`src/rtl/flopr_pkg.sv`:
```
// flopr_pkg: shared defaults and occupancy-width helper for flopr_pipe
package flopr_pkg;
  localparam int N_DEF = 32;
  localparam int DEPTH_DEF = 2;
  function automatic int occ_w(input int depth);
    return $clog2(depth + 1);
  endfunction
endpackage

```
`src/rtl/flopr_pipe_stage.sv`:
```
// flopr_pipe_stage: one valid bit plus data register with ready chaining
module flopr_pipe_stage #(
  parameter int N = 32
) (
  input  logic         clk,
  input  logic         rst,
  input  logic         flush,
  input  logic         v_in,
  input  logic [N-1:0] d_in,
  input  logic         rdy_nxt,
  output logic         rdy,
  output logic         v_q,
  output logic [N-1:0] r_q
);
  logic         v_d;
  logic [N-1:0] r_d;
  always_comb begin
    rdy = !v_q || rdy_nxt;
    v_d = flush ? 1'b0 : (rdy ? v_in : v_q);
    r_d = (!flush && rdy && v_in) ? d_in : r_q;
  end
  always_ff @(posedge clk or negedge rst) begin
    if (!rst) begin
      v_q <= 1'b0;
      r_q <= '0;
    end else begin
      v_q <= v_d;
      r_q <= r_d;
    end
  end
endmodule

```
`src/rtl/flopr_pipe.sv`:
```
// flopr_pipe: DEPTH-stage valid/ready register pipeline with flush;
// define FLOPR_PIPE_OCC_EN to add the registered occupancy output occ.
module flopr_pipe
  import flopr_pkg::*;
#(
  parameter int N     = N_DEF,
  parameter int DEPTH = DEPTH_DEF
) (
  input  logic                      clk,
  input  logic                      rst,
  input  logic                      flush,
  input  logic                      in_valid,
  output logic                      in_ready,
  input  logic [N-1:0]              d,
  output logic                      out_valid,
  input  logic                      out_ready,
`ifdef FLOPR_PIPE_OCC_EN
  output logic [occ_w(DEPTH)-1:0]   occ,
`endif
  output logic [N-1:0]              q
);
  logic [DEPTH:0]        v;
  logic [DEPTH:0][N-1:0] r;
  assign v[0] = in_valid;
  assign r[0] = d;
  // ready lives per generate scope so the backward chain is not one self-dependent vector
  for (genvar g = 0; g < DEPTH; g++) begin : g_stg
    logic rdy;
    logic rdy_nxt;
    if (g == DEPTH - 1) begin : g_last
      assign rdy_nxt = out_ready;
    end else begin : g_mid
      assign rdy_nxt = g_stg[g+1].rdy;
    end
    flopr_pipe_stage #(.N(N)) u_stage (
      .clk(clk), .rst(rst), .flush(flush),
      .v_in(v[g]), .d_in(r[g]), .rdy_nxt(rdy_nxt),
      .rdy(rdy), .v_q(v[g+1]), .r_q(r[g+1])
    );
  end
  assign in_ready  = g_stg[0].rdy && !flush;
  assign out_valid = v[DEPTH] && !flush;
  assign q         = r[DEPTH];
`ifdef FLOPR_PIPE_OCC_EN
  localparam int OW = occ_w(DEPTH);
  logic [OW-1:0] occ_q, occ_d;
  always_comb begin
    occ_d = flush ? '0 : occ_q + OW'(in_valid && in_ready) - OW'(out_valid && out_ready);
  end
  always_ff @(posedge clk or negedge rst) begin
    if (!rst) occ_q <= '0;
    else occ_q <= occ_d;
  end
  assign occ = occ_q;
`endif
endmodule
```
`config.mk`:
```
export PLATFORM = ihp-sg13g2
export DESIGN_NAME = flopr_pipe
export DESIGN_NICKNAME = d
export VERILOG_FILES = /design/src/rtl/flopr_pkg.sv /design/src/rtl/flopr_pipe_stage.sv /design/src/rtl/flopr_pipe.sv
export SDC_FILE = /design/constraint.sdc
export NUM_CORES = 1
export LEC_CHECK = 0
export ABC_AREA = 1
export BUFFER_PORTS_ARGS = -buffer_cell sg13g2_buf_2
export CAP_MARGIN = 20
export CORE_ASPECT_RATIO = 0.6
export CORE_MARGIN = 20
export CORE_UTILIZATION = 50
export CTS_BUF_LIST = sg13g2_buf_2 sg13g2_buf_4 sg13g2_buf_8
export DETAILED_ROUTE_END_ITERATION = 16
export GPL_ROUTABILITY_DRIVEN = 1
export PLACE_DENSITY = 0.76
export SLEW_MARGIN = 20
export SYNTH_ARGS = -nofsm -noshare
export SYNTH_HDL_FRONTEND = slang
export SYNTH_SLANG_ARGS = --single-unit
```
`constraint.sdc`:
```
create_clock -name clk -period 0.9 [get_ports clk]
set_input_delay 0.09 -clock clk [delete_from_list [all_inputs] [get_ports clk]]
set_output_delay 0.09 -clock clk [all_outputs]
set_load 0.01 [all_outputs]
```
After elaboration in Yosys (flattened, before gate mapping)
Cells that the tools add are included.
{"block": "totals", "regBits": 66, "in_bits": 37, "output_inout_bits": 34, "word_cells": 20}
{"block": "op_classes", "n_mux": 4, "n_reduce_logical": 12}
{"operator": "1-bit logical AND", "count": 5}
{"operator": "1-bit two-way mux", "count": 4}
{"operator": "2-bit nonzero test", "count": 2}
{"operator": "1-bit zero test", "count": 3}
{"operator": "1-bit logical OR", "count": 2}

Longest topological paths before layout
Gate-level depths: netlist of run 1.
{"block": "depth", "ltp_word": 5, "mapped_depth": 7, "mapped_depth_nobuf": 5}

By module
From an unflattened synthesis of run 1, not the netlist that was laid out.
{"block": "unflattened", "hier_cells": 292, "hier_area_um2": 5573.8}
{"mod": "flopr_pipe_stage", "instances": 2, "cells_per_inst": 144, "area_each_um2": 2768.8, "seq_area_each_um2": 1616.6}
{"mod": "flopr_pipe", "instances": 1, "cells_per_inst": 4, "area_each_um2": 36.3, "seq_area_each_um2": 0.0}

Least setup slack after synthesis of run 1
No wires, ideal clock.
{"block": "synth_path", "path_kind": "register -> register", "from": "reg g_stg[1].u_stage.v_q", "to": "reg g_stg[0].u_stage.r_q[0]", "setup_time_ps": 118, "arrival_ps": 610, "required_ps": 782, "setup_slack_ps": 172, "path_stages_with_launch": 7, "n_path_buf": 2, "period_less_slack_ps": 728, "path_cell_list": "dfrbpq_1 nand3_1 buf_2 nand2_2 buf_8 nand2_2 nand2_2"}
{"block": "synth_between", "elab_chain_len": 5}
{"item": "start, declared", "line_no": "flopr_pipe_stage.sv:12", "text": "output logic v_q,"}
{"item": "start signal, assigned", "line_no": "flopr_pipe_stage.sv:27", "text": "v_q <= v_d;"}
{"item": "1-bit zero test", "line_no": "flopr_pipe_stage.sv:18", "text": "rdy = !v_q || rdy_nxt;"}
{"item": "1-bit logical OR (2 in a row)", "line_no": "flopr_pipe_stage.sv:18"}
{"item": "1-bit logical AND (2 in a row)", "line_no": "flopr_pipe_stage.sv:20", "text": "r_d = (!flush && rdy && v_in) ? d_in : r_q;"}
{"item": "end signal, assigned", "line_no": "flopr_pipe_stage.sv:28", "text": "r_q <= r_d;"}
{"item": "end, declared", "line_no": "flopr_pipe_stage.sv:13", "text": "output logic [N-1:0] r_q"}
Every way passes these cells.
A chain may end at the register's enable or synchronous reset.

Worst setup path in the final report of run 1
{"block": "layout_path", "from": "reg g_stg[1].u_stage.v_q", "to": "out in_ready"}
{"block": "layout_between", "elab_chain_len": 4}
{"item": "1-bit zero test", "line_no": "flopr_pipe_stage.sv:18"}
{"item": "1-bit logical OR (2 in a row)", "line_no": "flopr_pipe_stage.sv:18"}
{"item": "1-bit logical AND", "line_no": "flopr_pipe.sv:41", "text": "assign in_ready = g_stg[0].rdy && !flush;"}
{"item": "end, declared", "line_no": "flopr_pipe.sv:13", "text": "output logic in_ready,"}
Every way passes these cells.

==> results of run 1 <==
-- sequential cells by signal (all words and copies together) (netlist names) --
| name | flops |
|---|---|
| g_stg.u_stage.r_q | 64 |
| g_stg.u_stage.v_q | 2 |
-- per-stage QoR --
| stage | hold slack (ns) | area, µm² |
|---|---|---|
| after floorplan | 0.143 | 5320 |
| after global placement | 0.257 | 6070 |
| after detailed placement | 0.252 | 6070 |
| after CTS | 0.0180 | 7120 |
| after global routing | 0.0126 | 7280 |
| final | -0.00306 | 7280 |
-- area by class of cell --
class / count / share of cell area, %
Clock buffer: 17 / 5.38
Clock inverter: 14 / 1.05
Inverter: 34 / 2.57
Multi-Input combinational cell: 171 / 22.1
Sequential cell: 66 / 44.5
Timing Repair Buffer: 152 / 24.4
-- worst max-delay path: stages, from the launching register on --
cell	delay [ns]
dfrbpq_2	0.19
nand3_1	0.12
buf_2	0.11
nor2b_1	0.07
buf_2	0.08
-- per-layer routing --
layer	part of all wire [%]	up-vias	wire length, µm	global-route usage (%)
Metal1	-	1281	-	-
Metal4	0.96	0	101	0
Metal2	52	1039	5480	16.8
Metal3	47	17	4960	12.2
Metal5	0	-	0	0
-- worst min path at each step --
stage              start                               end  depth (start not counted)
6_report       out_ready  g_stg[1].u_stage.v_q$_DFFE_PN0P_                          4
5_1_grt        out_ready  g_stg[1].u_stage.v_q$_DFFE_PN0P_                          4
4_1_cts            flush  g_stg[0].u_stage.v_q$_DFFE_PN0P_                          4
3_5_place_dp       flush  g_stg[1].u_stage.v_q$_DFFE_PN0P_                          2
3_3_place_gp       flush  g_stg[1].u_stage.v_q$_DFFE_PN0P_                          2
2_1_floorplan      flush  g_stg[1].u_stage.v_q$_DFFE_PN0P_                          1
-- Yosys cell counts, drive strengths merged --
master and instances:
a21oi 1, buf 18, dfrbpq 66, inv 34, nand2 100, nand2b 1
nand3 33, nor2 1, nor2b 3, o21ai 32
-- cell families (layout without fill, tap and decap cells) --
family          count (synthesis)  after routing
flops                          66             66
simple gates                  138            138
compound gates                 33             33
buf+inv                        52            217
-- power by group --
| group | internal [µW] | switching, µW | total, µW |
|---|---|---|---|
| combinational | 525 | 481 | 1010 |
| clock | 1380 | 836 | 2220 |
| sequential | 4590 | 187 | 4780 |
-- what timing repair did --
item	4_1_cts	5_1_grt
resized for setup	6	26
endpoints found under the setup margin	10	61
endpoints found under the hold margin	33	0
setup buffers	2	5
hold buffers	34	0
pin swaps	1	3
==> results.py, run 1 <==
metrics = {
    "cells_and_area": {
        "final_cell_mix": "77 x buf_2, 65 x nand2_2, 64 x dfrbpq_1",
        "multi_input_area_um2": 1610,
        "fin_cells": 454,
        "final_common_cell": "buf_2",
        "regArea_um2": 3240,
        "drive_gt1_share_pct": 40.5,
        "layout.nets": 479,
        "diodes": 0,
        "fillers": 450,
        "syn_to_final_growth_pct": 36.8,
        "utilization_pct": 72.4,
    },
    "place": {
        "place_inst": 383,
        "post-place-ws_ns": -0.0130,
        "dp_hpwl_um": 7590,
        "io_buffers": 70,
        "globalplace.congestion": 0.537,
    },
    "clock_tree": {
        "clock_latency_ns": 0.33,
        "htree_levels": 4,
        "numCtsBuffers": 17,
        "cts.clk_slew.worst_paths_ns": 0.03,
        "cts_tree": "built",
        "cts_num_sinks": 66,
        "root_buffer": "buf_4",
        "cts_buffer_depth": 2,
    },
    "worst_setup_path": {
        "critPathRequiredTime_ns": 0.81,
        "cp-start-kind": "register",
        "worstRegToRegCells": 7,
        "end_kind": "output port",
        "reg2reg_from": "g_stg[1].u_stage.v_q$_DFFE_PN0P_",
        "critPathKind": "register to output port",
        "reg2reg_slack_ns": -0.06,
        "path_max_fanout": 2,
        "r2r_end": "g_stg[0].u_stage.r_q[7]$_DFFE_PN0P_",
        "crit_path_end": "in_ready",
        "worstPathArrival_ns": 0.89,
        "crit_start": "g_stg[1].u_stage.v_q$_DFFE_PN0P_",
    },
    "sta": {
        "max_slew_margin_pct": 91.1,
        "rsz0062_at_grt": "yes",
        "max_freq_mhz": 1020,
        "skew_ns": 0.00540,
        "finalSetupViolCount": 34,
        "fin_tns_setup_ns": -1.57,
        "tightest_slew_ns": 0.223,
        "setup_ws_ns": -0.0842,
        "drv_slew": 0,
        "min_period_over_period_pct": 109,
        "hold_viol": 1,
        "min_period_ns": 0.984,
        "whs_ns": -0.00306,
        "drv_fanout": 1,
    },
    "status": {
        "outcome": "complete, but fails checks",
        "violations": "negative hold slack, max-fanout violations, negative setup slack",
    },
    "yosys": {
        "synth_area_leader_cell": "dfrbpq_1",
        "synth-seq-cells": 66,
        "synth-compound-area-share_pct": 5.62,
        "yosys.area_share.simple_pct": 24.2,
        "synth_comb_area_leader": "simple AND/OR/NAND/NOR gates",
        "synth_cells": 289,
        "syn_area_per_cell_um2": 18.4,
        "synth_xor_area_share_pct": 0,
        "synth.top_cell.area_share_pct": 60.7,
        "yosysSeqAreaShare_pct": 60.7,
        "synth_cell_types": 15,
        "muxShareOfSynthArea_pct": 0,
        "synthesis.area_um2": 5320,
        "synth_nets": 326,
        "yosys_warnings": 1,
        "synth.top_cells.by_area": "dfrbpq_1 61%, nand2_2 12%, nand3_1 5.6%",
    },
    "drt": {
        "route.detailed.drc": 0,
        "routed_wl_um": 10500,
        "via_count": 2337,
        "drtIter0Drc": 70,
        "firstDrtPassIters": 4,
        "ant_nets": 0,
        "wl_per_cell_um": 23.2,
        "post_drt_via_cell_ratio": 5.15,
    },
    "floorplanning": {
        "row_count": 20,
        "die_y_um": 120,
        "start_util_pct": 53.0,
        "io_pins": 71,
        "tapCellCount": 0,
        "core_um2": 10100,
        "die_x_um": 173,
        "dieArea_um2": 20800,
    },
    "power": {
        "power_density_nw_per_um2": 1100,
        "ir_worst_vdd_mv": 10.4,
        "power_uw": 8010,
        "p_leak_uw": 0.238,
    },
    "global_route": {
        "grt_max_degree": 17,
        "grt_pass1_vias": 2577,
        "grt_pass1_wl_um": 16400,
        "antenna_found_initial": 0,
        "grt_overflow": 0,
        "grtUsageTotal_pct": 7.09,
    },
    "job": {
        "cap_violations": 0,
    },
    "hold_path": {
        "hp-class": "input pin to register",
    },
}
(Power assumes the default switching activity.)
==> inputs of run 2 (changes only) <==
Settings changed: BUFFER_PORTS_ARGS -buffer_cell sg13g2_buf_2 to -buffer_cell sg13g2_buf_4.
==> run 2 against run 1 <==
Against the previous run: the run ends with max-fanout violations, negative setup slack unresolved; routed wire length is 1.7% higher; total power is 2.5% higher; critical path depth stayed put; combinational power is 17% higher; count of clock-buffer cells in the layout stayed put; critical endpoint unchanged.
==> results.py, run 2 (synthesized netlist as in run 1, its figures left out) <==
metrics = {
    "status": {
        "outcome": "complete, but fails checks",
        "violations": "max-fanout violations, negative setup slack",
    },
    "worst_setup_path": {
        "path_max_fanout": 3,
        "reg2reg_from": "g_stg[1].u_stage.v_q$_DFFE_PN0P_",
        "cp-start-kind": "register",
        "crit_slowest_cell": "dfrbpq_2",
        "r2r_end": "g_stg[0].u_stage.r_q[3]$_DFFE_PN0P_",
        "critPathKind": "register to output port",
        "reg2reg_slack_ns": 0.01,
        "end_kind": "output port",
        "worstPathCellList": "nand3_1, buf_4, nor2b_1, buf_4",
        "worstRegToRegCells": 6,
        "worstPathArrival_ns": 0.86,
        "cpMostUsedCell": "buf_4",
        "slowest_delay_ns": 0.19,
        "critPathRequiredTime_ns": 0.81,
    },
    "place": {
        "dp_hpwl_um": 7910,
        "globalplace.congestion": 0.535,
        "place_area_um2": 6530,
        "place_inst": 382,
        "io_buffers": 70,
    },
    "floorplanning": {
        "start_util_pct": 53.0,
        "tapCellCount": 0,
        "die_x_um": 173,
        "dieArea_um2": 20800,
        "core_um2": 10100,
        "row_count": 20,
        "io_pins": 71,
        "die_y_um": 120,
    },
    "global_route": {
        "grtUsageTotal_pct": 7.49,
        "grt_max_degree": 17,
        "antenna_found_initial": 0,
        "grt_pass1_vias": 2587,
        "grt_pass1_wl_um": 17100,
        "grt_overflow": 0,
    },
    "clock_tree": {
        "cts_tree": "built",
        "numCtsBuffers": 17,
        "root_buffer": "buf_4",
        "cts_buffer_depth": 2,
        "htree_levels": 4,
        "clock_latency_ns": 0.33,
        "cts_num_sinks": 66,
        "cts.clk_slew.worst_paths_ns": 0.03,
    },
    "power": {
        "power_uw": 8210,
        "power_density_nw_per_um2": 1070,
        "p_sw_share_pct": 18.8,
        "power.internal_uw": 6670,
        "power_frac_seq_pct": 58.4,
        "combPwrFrac_pct": 14.3,
        "p_clk_share_pct": 27.2,
        "p_leak_uw": 0.228,
        "ir_worst_vdd_mv": 14.3,
        "switching_power_uw": 1540,
    },
    "drt": {
        "firstDrtPassIters": 4,
        "routed_wl_um": 10700,
        "drtIter0Drc": 86,
        "route.detailed.drc": 0,
        "ant_nets": 0,
        "wl_per_cell_um": 23.8,
        "via_count": 2351,
        "post_drt_via_cell_ratio": 5.21,
    },
    "cells_and_area": {
        "layout.nets": 476,
        "final_cell_mix": "83 x buf_4, 65 x dfrbpq_1, 60 x nand2_2",
        "diodes": 0,
        "syn_to_final_growth_pct": 43.6,
        "final_common_cell": "buf_4",
        "final_design_area_no_fill_um2": 7650,
        "drive_gt1_share_pct": 40.1,
        "fin_cells": 451,
        "reg_top3": "g_stg.u_stage.r_q x64, g_stg.u_stage.v_q x2",
        "regMostFlops": "g_stg.u_stage.r_q",
        "largest_reg_flops": 64,
    },
    "sta": {
        "min_period_ns": 0.952,
        "max_slew_margin_pct": 91.3,
        "drv_slew": 0,
        "max_freq_mhz": 1050,
        "finalSetupViolCount": 1,
        "hold_viol": 0,
        "drv_fanout": 1,
        "min_period_over_period_pct": 106,
        "skew_ns": 0.00285,
        "tightest_slew_ns": 0.218,
        "rsz0062_at_grt": "yes",
        "setup_ws_ns": -0.0523,
    },
    "hold_path": {
        "min_to": "g_stg[0].u_stage.r_q[11]$_DFFE_PN0P_",
        "worstHoldStart": "flush",
        "hp-class": "input pin to register",
        "hold_path_depth": 4,
    },
    "job": {
        "cap_violations": 0,
    },
}
## run 2: cell count changes in the layout (fill, tap and decap cells not counted)
cell,before,now
nand2_2,65,60
dlygate4sd3_1,33,34
buf_1,22,15
dfrbpq_1,64,65
dfrbpq_2,2,1
buf_2,77,8
buf_4,11,83
nand2_1,35,40
## run 2: final cells by class
class / count / area, µm²
Inverter: 34 / 187
Fill cell: 402 / 2410
Multi-Input combinational cell: 171 / 1590
Clock buffer: 17 / 392
Timing Repair Buffer: 149 / 2160
Clock inverter: 14 / 76.2
Sequential cell: 66 / 3240
## run 2: routing by layer
metal / up-vias / routed length [µm] / track usage, %
Metal2: 1069 / 5570 / 18.4
Metal5: - / 0 / 0
Metal1: 1271 / - / -
Metal3: 11 / 5070 / 12.4
Metal4: 0 / 94 / 0
## run 2: power by group through the flow
stage	clock network [µW]	logic (µW)	registers (µW)
floorplan	0	408	4830
detailed placement	0	1080	4830
finish	2230	1180	4790
global route	2380	1300	4830
global placement	0	1060	4820
CTS	2270	1190	4800
## run 2: timing repair
| item | 4_1_cts | 5_1_grt |
|---|---|---|
| setup endpoints to repair | 2 | 55 |
| setup buffers | 2 | 2 |
| pin swaps | 1 | 4 |
| gates cloned | 0 | 0 |
| resized for setup | 2 | 12 |
| hold endpoints to repair | 34 | 0 |
| hold buffers | 34 | 0 |
## run 2: critical path: cells and delay by family (launching register included)
kind                   cells  cell delay, ns
DFF                        1            0.19
buffers and inverters      2            0.19
and+or+nand+nor            2            0.15
## run 2: worst max-delay path by stage
stage                                                 from                                  end  depth (start not counted)
after floorplan           g_stg[1].u_stage.v_q$_DFFE_PN0P_  g_stg[0].u_stage.r_q[0]$_DFFE_PN0P_                          6
after global placement    g_stg[1].u_stage.v_q$_DFFE_PN0P_  g_stg[0].u_stage.r_q[9]$_DFFE_PN0P_                          5
after detailed placement  g_stg[1].u_stage.v_q$_DFFE_PN0P_  g_stg[1].u_stage.r_q[2]$_DFFE_PN0P_                          6
after CTS                 g_stg[1].u_stage.v_q$_DFFE_PN0P_                             in_ready                          4
after global routing      g_stg[0].u_stage.v_q$_DFFE_PN0P_                             in_ready                          4
final                     g_stg[1].u_stage.v_q$_DFFE_PN0P_                             in_ready                          4
## run 2: through the flow
stage	utilization [%]	TNS (ns)	worst slack, ns	hold WS [ns]
3_3_place_gp	65.0	0	0.0617	0.247
5_1_grt	76.1	-0.555	-0.118	0.0280
3_5_place_dp	65.0	0	0.00429	0.242
6_report	76.1	-0.0523	-0.0523	0.0372
2_1_floorplan	-	0	0.172	0.143
4_1_cts	75.4	-0.0669	-0.0669	0.00667
==> inputs of run 3 (changes only) <==
Settings changed: CORE_MARGIN 20 to 22, PLACE_DENSITY 0.76 to 0.77.
==> run 3 against run 2 <==
Against the previous run: the flow still finishes with violations (max-fanout violations, negative setup slack); clock skew rose by 0.0013 ns; global-route usage down 0.50 points; die area is 5.7% higher; cell count increased by 2.0%; count of clock-buffer cells in the layout is the same; core utilization grew 1.5 points; sequential share of layout area shrank 0.78 points; clock power is essentially flat; worst setup slack lost 0.066 ns; critical path type unchanged.
==> results.py, run 3 (synthesized netlist as in run 1, its figures left out) <==
metrics = {
    "cells_and_area": {
        "reg_top3": "g_stg.u_stage.r_q x64, g_stg.u_stage.v_q x2",
        "layout.nets": 485,
        "drive_gt1_share_pct": 41.5,
        "final_common_cell": "buf_4",
        "diodes": 0,
        "largest_reg_flops": 64,
        "regMostFlops": "g_stg.u_stage.r_q",
        "final_cell_mix": "76 x buf_4, 64 x dfrbpq_1, 61 x nand2_2",
        "fillers": 389,
        "syn_to_final_growth_pct": 46.4,
    },
    "status": {
        "outcome": "complete, but fails checks",
        "violations": "max-fanout violations, negative setup slack",
    },
    "drt": {
        "ant_nets": 0,
        "route.detailed.drc": 0,
        "via_count": 2387,
        "highest_layer": "Metal4",
        "post_drt_via_cell_ratio": 5.19,
        "routed_wl_um": 11100,
        "route.metal3.wl_um": 5120,
        "dr_wl_metal4_um": 121,
        "wl_per_cell_um": 24.1,
        "drtIter0Drc": 86,
        "firstDrtPassIters": 4,
        "wl_metal2_um": 5860,
    },
    "worst_setup_path": {
        "end_kind": "output port",
        "worstPathArrival_ns": 0.93,
        "reg2reg_slack_ns": -0.03,
        "critPathKind": "register to output port",
        "cp-start-kind": "register",
        "reg2reg_from": "g_stg[0].u_stage.v_q$_DFFE_PN0P_",
        "worstRegToRegCells": 8,
        "path_max_fanout": 3,
        "r2r_end": "g_stg[1].u_stage.r_q[31]$_DFFE_PN0P_",
        "critPathRequiredTime_ns": 0.81,
    },
    "floorplanning": {
        "die_x_um": 177,
        "row_count": 20,
        "dieArea_um2": 22000,
        "io_pins": 71,
        "core_um2": 10100,
        "start_util_pct": 53.0,
        "die_y_um": 124,
        "tapCellCount": 0,
    },
    "global_route": {
        "grt_overflow": 0,
        "antenna_found_initial": 0,
        "grt_max_degree": 17,
        "grt_pass1_wl_um": 17000,
        "grt_pass1_vias": 2552,
        "grtUsageTotal_pct": 6.99,
    },
    "power": {
        "p_clk_share_pct": 27.3,
        "power.internal_uw": 6690,
        "power_uw": 8260,
        "power_density_nw_per_um2": 1060,
        "ir_worst_vdd_mv": 11.8,
        "p_sw_share_pct": 19.0,
        "switching_power_uw": 1570,
        "combPwrFrac_pct": 14.7,
        "p_leak_uw": 0.225,
        "power_frac_seq_pct": 58.1,
    },
    "place": {
        "io_buffers": 70,
        "dp_hpwl_um": 7860,
        "post-place-ws_ns": -0.0616,
        "globalplace.congestion": 0.515,
    },
    "hold_path": {
        "hold_path_depth": 4,
        "min_to": "g_stg[1].u_stage.v_q$_DFFE_PN0P_",
        "worstHoldStart": "out_ready",
        "hp-class": "input pin to register",
    },
    "sta": {
        "rsz0062_at_grt": "yes",
        "skew_ns": 0.00416,
        "whs_ns": 0.0358,
        "tightest_slew_ns": 0.190,
        "setup_ws_ns": -0.118,
        "min_period_over_period_pct": 113,
        "min_period_ns": 1.02,
        "max_slew_margin_pct": 92.4,
        "max_freq_mhz": 982,
        "fin_tns_setup_ns": -0.245,
        "drv_fanout": 1,
        "hold_viol": 0,
        "finalSetupViolCount": 10,
        "drv_slew": 0,
    },
    "clock_tree": {
        "cts_buffer_depth": 2,
        "htree_levels": 4,
        "numCtsBuffers": 17,
        "clock_latency_ns": 0.33,
        "cts.clk_slew.worst_paths_ns": 0.03,
        "cts_num_sinks": 66,
        "cts_tree": "built",
        "root_buffer": "buf_4",
    },
    "job": {
        "cap_violations": 0,
    },
}
-- run 3: changes by cell type in the layout (fill, tap and decap cells not counted), moves of 2 or more --
cell,change
buf_16,+2
buf_4,-7
buf_8,+2
buf_2,+10
buf_1,+2
-- run 3: critical path, cell delays in order (launching register included) --
cell and delay [ns]:
dfrbpq_2 0.19, nand3_1 0.09, buf_2 0.10, buf_2 0.07, nor2b_1 0.07, buf_4 0.07
-- run 3: power groups by stage --
stage                     logic (µW)  clock network [µW]  registers [µW]
after global routing            1320                2420            4830
after floorplan                  408                   0            4830
final                           1210                2250            4800
after global placement          1040                   0            4810
after CTS                       1180                2290            4790
after detailed placement        1060                   0            4830
-- run 3: area by class of cell --
class,count,area [µm²],share of cell area (%)
Clock inverter,14,76.2,0.978
Clock buffer,17,392,5.03
Timing Repair Buffer,158,2300,29.6
Inverter,34,189,2.42
Multi-Input combinational cell,171,1600,20.5
Sequential cell,66,3240,41.5
-- run 3: metal layers --
| layer | vias up | track usage [%] |
|---|---|---|
| Metal4 | 0 | 0 |
| Metal2 | 1082 | 17.0 |
| Metal1 | 1283 | - |
| Metal5 | - | 0 |
| Metal3 | 22 | 11.5 |
-- run 3: what timing repair did --
action | CTS | global route
endpoints found under the hold margin | 37 | 0
gates resized for setup | 14 | 30
setup endpoints to repair | 7 | 63
pin swaps | 1 | 7
setup buffers | 7 | 5
hold buffers | 34 | 0
-- run 3: how the worst max path moves through the flow --
| stage | to | from | cells after the start |
|---|---|---|---|
| 5_1_grt | in_ready | g_stg[1].u_stage.v_q$_DFFE_PN0P_ | 5 |
| 3_3_place_gp | g_stg[0].u_stage.r_q[29]$_DFFE_PN0P_ | g_stg[1].u_stage.v_q$_DFFE_PN0P_ | 5 |
| 4_1_cts | in_ready | g_stg[1].u_stage.v_q$_DFFE_PN0P_ | 5 |
| 6_report | in_ready | g_stg[1].u_stage.v_q$_DFFE_PN0P_ | 5 |
| 3_5_place_dp | g_stg[1].u_stage.r_q[23]$_DFFE_PN0P_ | g_stg[1].u_stage.v_q$_DFFE_PN0P_ | 7 |
| 2_1_floorplan | g_stg[0].u_stage.r_q[0]$_DFFE_PN0P_ | g_stg[1].u_stage.v_q$_DFFE_PN0P_ | 6 |
-- run 3: stage by stage --
| stage | util [%] | instance area (µm²) | std cells |
|---|---|---|---|
| global route | 77.5 | 7790 | 460 |
| CTS | 75.6 | 7600 | 459 |
| global placement | 64.3 | 6460 | 386 |
| floorplan | - | 5320 | 289 |
| finish | 77.5 | 7790 | 460 |
| detailed placement | 64.3 | 6470 | 387 |
